--- config.mk ---
export PLATFORM = asap7
export DESIGN_NAME = regfile_cc
export DESIGN_NICKNAME = d
export VERILOG_FILES = /design/src/rtl/regfile_cc_pkg.sv /design/src/rtl/regfile_cc_cc_logic.sv /design/src/rtl/regfile_cc.sv
export SDC_FILE = /design/constraint.sdc
export NUM_CORES = 1
export LEC_CHECK = 0
export ABC_AREA = 1
export BUFFER_PORTS_ARGS = -buffer_cell BUFx2_ASAP7_75t_R
export CAP_MARGIN = 10
export CORE_MARGIN = 1
export CORE_UTILIZATION = 35
export CORNER = WC
export DETAILED_ROUTE_END_ITERATION = 10
export PLACE_DENSITY = 0.59
export REMOVE_ABC_BUFFERS = 1
export SKIP_CTS_REPAIR_TIMING = 1
export SYNTH_ARGS = -nofsm -noshare
export SYNTH_HDL_FRONTEND = slang
export SYNTH_SLANG_ARGS = --single-unit
--- constraint.sdc ---
# times in ps, capacitances in fF
create_clock -name clk -period 1449 [get_ports clk]
set_clock_uncertainty 10 [all_clocks]
set_input_delay 217.35 -clock clk [delete_from_list [all_inputs] [get_ports clk]]
set_output_delay 217.35 -clock clk [all_outputs]
set_load 1 [all_outputs]
--- src/rtl/regfile_cc_pkg.sv ---
// regfile_cc_pkg: shared encodings for the LC-3b register file / CC unit.
//   - REG_R0..REG_R7 register select encodings
//   - CC_N/CC_Z/CC_P bit positions inside the {n,z,p} vector
//   - CC_RESET value of {n,z,p} after reset
//   - SR2MUX_REG / SR2MUX_IMM select values for the ALU B operand mux
//   - sext5(): sign-extend the imm5 field to the data width
package regfile_cc_pkg;

    localparam int DATA_W = 16;

    localparam logic [2:0] REG_R0 = 3'd0;
    localparam logic [2:0] REG_R1 = 3'd1;
    localparam logic [2:0] REG_R2 = 3'd2;
    localparam logic [2:0] REG_R3 = 3'd3;
    localparam logic [2:0] REG_R4 = 3'd4;
    localparam logic [2:0] REG_R5 = 3'd5;
    localparam logic [2:0] REG_R6 = 3'd6;
    localparam logic [2:0] REG_R7 = 3'd7;

    localparam int CC_N = 2;
    localparam int CC_Z = 1;
    localparam int CC_P = 0;

    localparam logic [2:0] CC_RESET = 3'b010;

    localparam logic SR2MUX_REG = 1'b0;
    localparam logic SR2MUX_IMM = 1'b1;

    function automatic logic [DATA_W-1:0] sext5(input logic [4:0] imm);
        return {{(DATA_W-5){imm[4]}}, imm};
    endfunction

endpackage

--- src/rtl/regfile_cc_cc_logic.sv ---
// cc_logic: purely combinational N/Z/P flag generation from a data value.
// Ports:
//   i_val  [WIDTH-1:0]  value to classify (two's complement)
//   o_nzp  [2:0]        {n,z,p}; exactly one bit is set
module cc_logic
    import regfile_cc_pkg::*;
#(
    parameter int WIDTH = 16
) (
    input  logic [WIDTH-1:0] i_val,
    output logic [2:0]       o_nzp
);

    logic w_neg;
    logic w_nonzero;

    assign w_neg     = i_val[WIDTH-1];
    assign w_nonzero = |i_val;

    always_comb begin
        o_nzp       = 3'b000;
        o_nzp[CC_N] = w_neg;
        o_nzp[CC_Z] = ~w_nonzero;
        o_nzp[CC_P] = ~w_neg & w_nonzero;
    end

endmodule

--- src/rtl/regfile_cc.sv ---
// regfile_cc: LC-3b general-purpose register file plus condition-code unit.
// Optional feature macro: REGFILE_BYPASS_EN (write-through forwarding of bus_in
// to the read ports when the read select matches the register being written).
// Ports:
//   clk, rst          clock; asynchronous active-high reset
//   bus_in            processor bus value captured into R[dr] / flags
//   ld_reg, dr        register write enable and destination select
//   ld_cc             load {n,z,p} from bus_in
//   sr1, sr2          read selects (ALU A / ALU B)
//   sr2mux_sel, imm5  B operand select: register or sign-extended imm5
//   sr1_out, sr2_out  ALU operands (combinational reads)
//   n, z, p           condition-code flags
module regfile_cc
    import regfile_cc_pkg::*;
#(
    parameter int WIDTH = 16,
    parameter int NREGS = 8
) (
    input  logic                     clk,
    input  logic                     rst,
    input  logic [WIDTH-1:0]         bus_in,
    input  logic                     ld_reg,
    input  logic [$clog2(NREGS)-1:0] dr,
    input  logic                     ld_cc,
    input  logic [$clog2(NREGS)-1:0] sr1,
    input  logic [$clog2(NREGS)-1:0] sr2,
    input  logic                     sr2mux_sel,
    input  logic [4:0]               imm5,
    output logic [WIDTH-1:0]         sr1_out,
    output logic [WIDTH-1:0]         sr2_out,
    output logic                     n,
    output logic                     z,
    output logic                     p
);

    logic [NREGS-1:0][WIDTH-1:0] r_regs;
    logic [2:0]                  r_nzp;
    logic [2:0]                  w_nzp_next;
    logic [WIDTH-1:0]            w_rd1;
    logic [WIDTH-1:0]            w_rd2;
    logic [WIDTH-1:0]            w_imm;

    cc_logic #(.WIDTH(WIDTH)) u_cc (
        .i_val (bus_in),
        .o_nzp (w_nzp_next)
    );

    always_ff @(posedge clk or posedge rst) begin
        if (rst) begin
            r_regs <= '0;
        end else if (ld_reg) begin
            r_regs[dr] <= bus_in;
        end
    end

    always_ff @(posedge clk or posedge rst) begin
        if (rst) begin
            r_nzp <= CC_RESET;
        end else if (ld_cc) begin
            r_nzp <= w_nzp_next;
        end
    end

`ifdef REGFILE_BYPASS_EN
    // Forward the value being written so a same-cycle consumer sees it.
    assign w_rd1 = (ld_reg && sr1 == dr) ? bus_in : r_regs[sr1];
    assign w_rd2 = (ld_reg && sr2 == dr) ? bus_in : r_regs[sr2];
`else
    assign w_rd1 = r_regs[sr1];
    assign w_rd2 = r_regs[sr2];
`endif

    assign w_imm   = {{(WIDTH-5){imm5[4]}}, imm5};
    assign sr1_out = w_rd1;
    assign sr2_out = (sr2mux_sel == SR2MUX_IMM) ? w_imm : w_rd2;

    assign n = r_nzp[CC_N];
    assign z = r_nzp[CC_Z];
    assign p = r_nzp[CC_P];

endmodule

-- After elaboration in Yosys (flattened, before gate mapping)
Index checks and enable logic that the tools add are counted.
- register bits after elaboration: 131
- output and inout port bits: 35
- word-level logic and storage cells: 26
- $lt $le $gt $ge: 4
- mux-type cells: 8
- bitwise logic cells: 3
- reductions and logical operators: 2
- operator list (cell ; number):
    $bwmux 128 ; 1
    $bmux 16 s3 ; 2
    $mux 16 ; 4
    $demux 16 s3 ; 1
    $reduce_or 16->1 ; 1
    $lt 3x4->1 const B ; 3
    $ge 3x1->1 const B ; 1
    $not 1->1 ; 2
    $and 1x1->1 ; 1
    $logic_and 1x1->1 ; 1

-- Logic depth before layout (Yosys ltp)
Gate-level depths: netlist of the first run.
- word-level depth: 5
- mapped depth: 7

-- Modules after synthesis
From an unflattened synthesis of the first run, not the netlist that was laid out.
- cell total of the unflattened synthesis: 1009
- area total of the unflattened synthesis: 140.318 um^2
- modules (own cells, without submodules) (module ; times used ; cells an instance ; area each (um^2) ; sequential area each (um^2)):
    regfile_cc ; 1 ; 992 ; 138.700 ; 49.659
    cc_logic ; 1 ; 17 ; 1.618 ; 0.000

-- Worst setup path after synthesis of the first run
Ideal clock, no wire load.
- path type: input -> output
- start: in sr1[0]
- end: out sr1_out[0]
- arrival time: 390.4 ps
- slack: 831.2 ps
- cell stages on the path: 7
- buffers on the path: 3
- path through: BUFx6f -> INVx4 -> BUFx12f -> BUFx6f -> OA21x2 -> AOI21x1 -> AOI22x1
- cells in the longest elaborated chain, start to end: 2
- RTL lines (item ; line ; RTL):
    from (decl) ; regfile_cc.sv:25 ; input logic [$clog2(NREGS)-1:0] sr1,
    $bmux 16 s3 ; regfile_cc.sv:69 ; assign w_rd1 = r_regs[sr1];
    $mux 16 (not written as such) ; regfile_cc.sv:69 ;
    to (decl) ; regfile_cc.sv:29 ; output logic [WIDTH-1:0] sr1_out,
No other way between the ends. The select of a mux whose other input is x is not followed.

-- Final worst setup path of the first run
- start: in sr2[0]
- end: out sr2_out[8]
- cells in the longest elaborated chain, start to end: 3
- RTL lines (item ; line ; RTL):
    from (decl) ; regfile_cc.sv:26 ; input logic [$clog2(NREGS)-1:0] sr2,
    $bmux 16 s3 ; regfile_cc.sv:70 ; assign w_rd2 = r_regs[sr2];
    $mux 16 (not written as such) ; regfile_cc.sv:70 ;
    $mux 16 ; regfile_cc.sv:75 ; assign sr2_out = (sr2mux_sel == SR2MUX_IMM) ? w_imm : w_rd2;
    to (decl) ; regfile_cc.sv:30 ; output logic [WIDTH-1:0] sr2_out,
No other way between the ends. The select of a mux whose other input is x is not followed.

==> results of run 1 <==
[worst register-to-register path: stages, from the launching register on]
cell	delay, ps
DFFASRHQNx1	100
NAND2x1	29
OA21x2	39
[final cells by class]
class	count	area (um^2)
fillers	2044	242
multi-input cells	725	74.2
flip-flops and latches	131	49.7
repair buffers	86	6.40
tie cells	131	5.73
clock buffers	27	5.00
well taps	146	4.26
inverters	66	3.21
clock inverters	5	0.423
[final timing paths]
kind / start / endpoint / slack, ps / depth (start not counted)
setup / recovery: sr2[0] / sr2_out[8] / 479 / 8
hold / removal: r_regs[55] / r_regs[55] / 72 / 1
setup reg to reg: r_regs[126] / r_regs[126] / 1245 / 2
hold reg to reg: r_regs[55] / r_regs[55] / 72 / 1
max in group asynchronous: rst / r_regs[88] / 1051 / 3
min in group asynchronous: rst / r_nzp[0] / 128 / 2
[through the flow]
step / instances / setup slack [ps]
floorplan: 1053 / 425
global placement: 1285 / 495
detailed placement: 1285 / 484
CTS: 1317 / 485
global route: 1317 / 456
finish: 1317 / 479
[cell usage in the layout, fill, tap and decap left out, drive strengths merged]
cell type / Yosys / layout
AND2: 94 / 94
AND3: 7 / 7
AO21: 14 / 14
AOI21: 37 / 37
AOI211: 16 / 16
AOI22: 16 / 16
BUF: 97 / 113
DFFASRHQN: 131 / 131
INV: 66 / 71
NAND2: 174 / 174
NAND3: 1 / 1
NOR2: 62 / 62
OA21: 49 / 49
OAI21: 219 / 219
OR2: 16 / 16
OR3: 20 / 20
TIEHI: 1 / 131
[sequential cells by signal, indices dropped and copies added, names as in the netlist]
| register | flops |
|---|---|
| r_nzp | 3 |
| r_regs | 128 |
[cell families after synthesis]
kind of cell	synth area share (%)
and+or+nand+nor	23.9
AOI/OAI and AO/OA	29.9
buffers and inverters	10.2
DFF	36.0
other	0.0317
[metal layers]
metal	up-vias	part of all wire (%)	track usage, %
M1	3463	-	-
M2	5493	42	20.3
M3	406	49	16.2
M4	55	7.1	1.68
M5	0	1.8	1.73
M6	0	0	0
M7	-	0	0
[report_power, final]
group          total, uW  switching [uW]  internal [uW]
Sequential           112            16.4           95.4
Combinational       79.5            42.2           36.4
Clock               90.9            34.6           56.1
Total                283            93.2            188
==> impl_metrics.json, run 1 <==
{
  "worst_setup_path_end_kind": "primary output",
  "coreArea_um2": 391,
  "clk_pin_slew_ps": 23,
  "worstSetupPathType": "in -> out",
  "setup_viol": 0,
  "ys_types": 28,
  "cts_tree": "built",
  "area_delta_synth_final_pct": 7.89,
  "die_y_um": 21.9,
  "fin_tns_setup_ps": 0,
  "netlist_area_um2": 138,
  "startpoint_type": "primary input",
  "wl_per_cell_um": 2.40,
  "wl_m2_um": 1330,
  "p_total_uw": 283,
  "path_cells": "BUFx3, INVx3, BUFx2, AND2x2, OAI21x1, NOR2x1, OAI21x1, BUFx2",
  "fin_area_um2": 149,
  "finalCriticalPeriod_ps": 970,
  "post-route-util_pct": 38.1,
  "layout.nets": 1193,
  "ys_top_cells_by_area": "DFFASRHQNx1, OAI21x1, NAND2x1",
  "yosysTopAreaCell": "DFFASRHQNx1",
  "cap_violations": 0,
  "antenna_left": 0,
  "clkLatencyLatePin_ps": 125,
  "cts.sinks": 131,
  "rows": 73,
  "dr.pass1.iters": 3,
  "cp_max_fo": 40,
  "p_per_area_nw_per_um2": 1900,
  "drive_gt1_share_pct": 24.6,
  "worstMarginPinSlew_ps": 279,
  "finalMaxSlewViolations": 0,
  "fin_crit_sh_pct": 66.9,
  "hold_ws_ps": 72.0,
  "cts_inserted_buffers": 17,
  "pin_count": 70,
  "timing.fmax_ghz": 1.03,
  "initial_core_util_pct": 35.3,
  "synth.most_common_cell": "OAI21x1",
  "postSynth.asyncResetShare_pct": 100,
  "dr_wl_m3_um": 1560,
  "outcome": "finished, final reports clean",
  "cpLargestDelayFamily": "buffers and inverters",
  "ys_seq_elements": 131,
  "finalHoldViolations": 0,
  "drtIter0Drc": 156,
  "synthTopCellsByCount": "OAI21x1, NAND2x1, DFFASRHQNx1",
  "cts_max_level": 4,
  "dp_hpwl_um": 2070,
  "grtUsageTotal_pct": 8.19,
  "root_buffer": "BUFx4",
  "rsz0062_at_grt": "no",
  "route.m4.wl_um": 224,
  "placed_area_um2": 143,
  "routed_via_density": 7.15,
  "syn_area_per_cell_um2": 0.135,
  "routed_wl_um": 3170,
  "peakVddDrop_mv": 0.588,
  "grt_max_degree": 81,
  "chipWidth_um": 21.9,
  "yosysSeqAreaShare_pct": 36.0,
  "critical_path.slowest_cell": "INVx3",
  "gr-total-overflow": 0,
  "cp.arrival_ps": 742,
  "synthFlopType": "DFFASRHQNx1",
  "synth_top_cell_area_share_pct": 36.0,
  "leakagePower_uw": 1.31,
  "crit_buf_inv": 4,
  "hold_class": "reg -> reg",
  "dieArea_um2": 478,
  "required_ps": 1222,
  "cpPeakStageDelay_ps": 128,
  "cts_max_path_buffers": 2,
  "grt_pass1_wl_um": 4860,
  "grt_pass1_vias": 8505,
  "ys_warn_count": 1,
  "synthCells": 1020,
  "vias": 9417,
  "slew_headroom_pct": 12.7,
  "drc_errors": 0,
  "diodes": 0,
  "portBuffers": 69,
  "gp_congestion": 0.554
}
Note: power is estimated with default switching activity, not from simulation.
==> run 2, diff against run 1 <==
- PLACE_DENSITY: 0.59 -> 0.61
- clock period: 1449 -> 820 ps (I/O delays scaled with it)
==> impl_metrics.json, run 2 (synthesized netlist as in run 1, its figures left out) <==
{
  "hold_class": "in -> reg",
  "routed_wl_um": 3090,
  "outcome": "finished, final reports clean",
  "chipWidth_um": 21.9,
  "worst_setup_path_end_kind": "primary output",
  "timing.fmax_ghz": 1.51,
  "critical_path.slowest_cell": "BUFx5",
  "finalCriticalPeriod_ps": 662,
  "wl_per_cell_um": 2.34,
  "dr_wl_m3_um": 1560,
  "startpoint_type": "primary input",
  "clkLatencyLatePin_ps": 124,
  "cpLargestDelayFamily": "buffers and inverters",
  "routed_via_density": 7.06,
  "grtUsageTotal_pct": 7.98,
  "root_buffer": "BUFx4",
  "finalHoldViolations": 0,
  "path_cells": "BUFx3, INVx4, BUFx5, AO21x1, OR2x2, AOI22x1, BUFx2",
  "drc_errors": 0,
  "drive_gt1_share_pct": 24.9,
  "initial_core_util_pct": 35.3,
  "cp_max_fo": 32,
  "worstSetupPathType": "in -> out",
  "peakVddDrop_mv": 1.15,
  "required_ps": 687,
  "cts_tree": "built",
  "worstMarginPinSlew_ps": 272,
  "dp_hpwl_um": 2000,
  "antenna_left": 0,
  "r2r_slack_ps": 616,
  "drtIter0Drc": 98,
  "rsz0062_at_grt": "no",
  "holdPathEnd": "r_nzp[1]",
  "grt_pass1_vias": 8442,
  "reg2reg_depth": 2,
  "cts.sinks": 131,
  "slew_headroom_pct": 15.1,
  "leakagePower_uw": 1.33,
  "p_per_area_nw_per_um2": 3310,
  "grt_pass1_wl_um": 4760,
  "cp.arrival_ps": 529,
  "wl_m2_um": 1250,
  "portBuffers": 69,
  "grt_max_degree": 70,
  "setup_viol": 0,
  "reg_top3": "r_regs x128, r_nzp x3",
  "cpPeakStageDelay_ps": 88,
  "layout.nets": 1197,
  "gp_congestion": 0.546,
  "final_cell_mix": "OAI21x1, NAND2x1, DFFASRHQNx1, TIEHIx1, AND2x2",
  "cap_violations": 0,
  "final_common_cell": "OAI21x1",
  "reg2reg_to": "r_regs[120]",
  "crit_buf_inv": 4,
  "cts_max_path_buffers": 2,
  "pin_count": 70,
  "hold_depth": 2,
  "routed.top_layer": "M5",
  "coreArea_um2": 391,
  "rows": 73,
  "route.m4.wl_um": 224,
  "fin_crit_sh_pct": 80.7,
  "vias": 9323,
  "cts_inserted_buffers": 17,
  "worstHoldStart": "ld_cc",
  "clk_pin_slew_ps": 22,
  "diodes": 0,
  "startpoint": "sr1[0]",
  "hold_ws_ps": 16.2,
  "regMostFlops": "r_regs",
  "dieArea_um2": 478,
  "die_y_um": 21.9,
  "finalMaxSlewViolations": 0,
  "p_total_uw": 495,
  "cts_max_level": 4,
  "gr-total-overflow": 0,
  "largest_register_ffs": 128,
  "area_delta_synth_final_pct": 8.39,
  "timing.rr.start": "r_regs[120]",
  "dr.pass1.iters": 3
}
-- run 2: through the flow --
| step | std cells | area, um^2 | util [%] | TNS (ps) | setup slack, ps |
|---|---|---|---|---|---|
| finish | 1321 | 150 | 38.3 | 0 | 158 |
| global route | 1321 | 150 | 38.3 | 0 | 142 |
| CTS | 1321 | 150 | 38.3 | 0 | 163 |
| floorplan | 1053 | 133 | - | -110 | -110 |
| detailed placement | 1289 | 144 | 36.9 | 0 | 163 |
| global placement | 1289 | 144 | 36.9 | 0 | 166 |
-- run 2: final cells by class --
| type | count | area [um^2] |
|---|---|---|
| clock buffers | 27 | 4.93 |
| clock inverters | 5 | 0.423 |
| fillers | 1997 | 241 |
| inverters | 66 | 3.21 |
| multi-input cells | 725 | 74.2 |
| flip-flops and latches | 131 | 49.7 |
| well taps | 146 | 4.26 |
| tie cells | 131 | 5.73 |
| repair buffers | 90 | 7.16 |
-- run 2: routing by layer --
metal | track usage (%) | up-vias
M7 | 0 | -
M6 | 0 | 0
M5 | 1.68 | 0
M4 | 1.79 | 53
M3 | 16.4 | 411
M2 | 18.9 | 5388
M1 | - | 3471
-- run 2: worst max path at each step --
stage	cells after the start	endpoint
after floorplan	1	r_nzp[1]
after global placement	7	sr1_out[12]
after detailed placement	7	sr1_out[12]
after CTS	7	sr1_out[12]
after global routing	7	sr1_out[8]
final	7	sr1_out[12]
-- run 2: power breakdown --
part           leakage [uW]  switching (uW)  total [uW]  internal, uW
Sequential            0.315            28.9         198           169
Clock                 0.106            59.6         157          97.6
Combinational         0.913            74.3         140          64.7
==> run 3, diff against run 2 <==
- PLACE_DENSITY: 0.61 -> 0.59
- clock period: 820 -> 630 ps (I/O delays scaled with it)
==> impl_metrics.json, run 3 (synthesized netlist as in run 1, its figures left out) <==
{
  "antenna_left": 0,
  "drc_errors": 0,
  "cap_violations": 0,
  "p_sw_uw": 214,
  "rsz0062_at_grt": "no",
  "leakagePower_uw": 1.36,
  "clkLatencyLatePin_ps": 124,
  "clk_pin_slew_ps": 23,
  "cts_max_path_buffers": 2,
  "post-route-util_pct": 38.6,
  "dieArea_um2": 478,
  "worst_setup_path_end_kind": "primary output",
  "final_cell_mix": "OAI21x1, NAND2x1, DFFASRHQNx1, TIEHIx1, AND2x2",
  "largest_register_ffs": 128,
  "portBuffers": 69,
  "regMostFlops": "r_regs",
  "cpLargestDelayFamily": "buffers and inverters",
  "drtIter0Drc": 194,
  "root_buffer": "BUFx4",
  "routed_via_density": 7.15,
  "chipWidth_um": 21.9,
  "crit_top_cell": "OAI21x1",
  "reg_top3": "r_regs x128, r_nzp x3",
  "pwr-share-seq_pct": 39.7,
  "pwr-share-comb_pct": 28.1,
  "worstSetupPathType": "in -> out",
  "wl_per_cell_um": 2.41,
  "finalCriticalPeriod_ps": 520,
  "setup_viol": 0,
  "peakVddDrop_mv": 1.39,
  "initial_core_util_pct": 35.3,
  "routed_wl_um": 3200,
  "slew_headroom_pct": 18.3,
  "route.m4.wl_um": 235,
  "hold_class": "in -> reg",
  "cts_tree": "built",
  "startpoint_type": "primary input",
  "gp_congestion": 0.537,
  "drive_gt1_share_pct": 25.4,
  "coreArea_um2": 391,
  "area_delta_synth_final_pct": 9.11,
  "worstMarginPinSlew_ps": 262,
  "wl_m2_um": 1300,
  "final_common_cell": "OAI21x1",
  "fin_crit_sh_pct": 82.5,
  "vias": 9503,
  "cts.sinks": 131,
  "cpPeakStageDelay_ps": 80,
  "rows": 73,
  "outcome": "finished, final reports clean",
  "required_ps": 526,
  "finalHoldViolations": 0,
  "cp.arrival_ps": 415,
  "grtUsageTotal_pct": 8.29,
  "grt_max_degree": 65,
  "hold_ws_ps": 10.2,
  "layout.nets": 1206,
  "dr.pass1.iters": 3,
  "diodes": 0,
  "critical_path.slowest_cell": "BUFx5",
  "timing.fmax_ghz": 1.92,
  "crit_buf_inv": 4,
  "gr-total-overflow": 0,
  "cts_max_level": 4,
  "grt_pass1_wl_um": 4910,
  "pwr-share-clk_pct": 32.1,
  "power.internal_uw": 433,
  "die_y_um": 21.9,
  "pin_count": 70,
  "cts_inserted_buffers": 17,
  "grt_pass1_vias": 8376,
  "p_per_area_nw_per_um2": 4310,
  "path_cells": "BUFx3, INVx3, BUFx5, AND2x2, OAI21x1, OAI21x1, OAI21x1, BUFx2",
  "cp_max_fo": 23,
  "finalMaxSlewViolations": 0,
  "dr_wl_m3_um": 1600,
  "dp_hpwl_um": 2120,
  "switching_share_pct": 33.1
}
run 3: final cells by class:
type                    instances  area (um^2)
clock buffers                  27         5.00
repair buffers                 99         8.08
multi-input cells             725         74.2
tie cells                     131         5.73
clock inverters                 5        0.423
inverters                      66         3.21
flip-flops and latches        131         49.7
well taps                     146         4.26
fillers                      2031          240
run 3: worst paths after layout:
| kind | start | end | slack, ps | depth (start not counted) |
|---|---|---|---|---|
| min in group asynchronous | rst | r_nzp[2] | 22 | 3 |
| setup reg to reg | r_regs[114] | r_regs[114] | 425 | 2 |
| hold reg to reg | r_regs[59] | r_regs[59] | 72 | 1 |
| setup / recovery | sr2[0] | sr2_out[9] | 110 | 8 |
| max in group asynchronous | rst | r_regs[20] | 388 | 4 |
| hold / removal | ld_cc | r_nzp[1] | 10 | 3 |
run 3: per-stage QoR:
stage                     instances  area [um^2]  setup TNS (ps)  setup WS (ps)  total power, uW
after global placement         1296          145               0            114              443
after detailed placement       1296          145               0            113              445
after floorplan                1053          133          -13215           -271              399
final                          1330          151               0            110              649
after global routing           1330          151               0            100              673
after CTS                      1328          150               0            113              652
run 3: power by group through the flow:
stage,Combinational [uW],Clock (uW),Sequential (uW)
floorplan,143,0,256
global placement,182,0,261
detailed placement,183,0,262
CTS,184,210,258
global route,194,218,261
finish,183,208,258
run 3: worst register-to-register path, stage by stage, from the launching register on:
cell,delay [ps]
DFFASRHQNx1,100
NAND2x1,29
OA21x2,39
run 3: layer usage:
metal / GRT usage (%) / part of all wire (%)
M4: 1.70 / 7.3
M5: 1.73 / 2.1
M3: 16.9 / 50
M6: 0 / 0
M2: 20.0 / 41
M7: 0 / 0
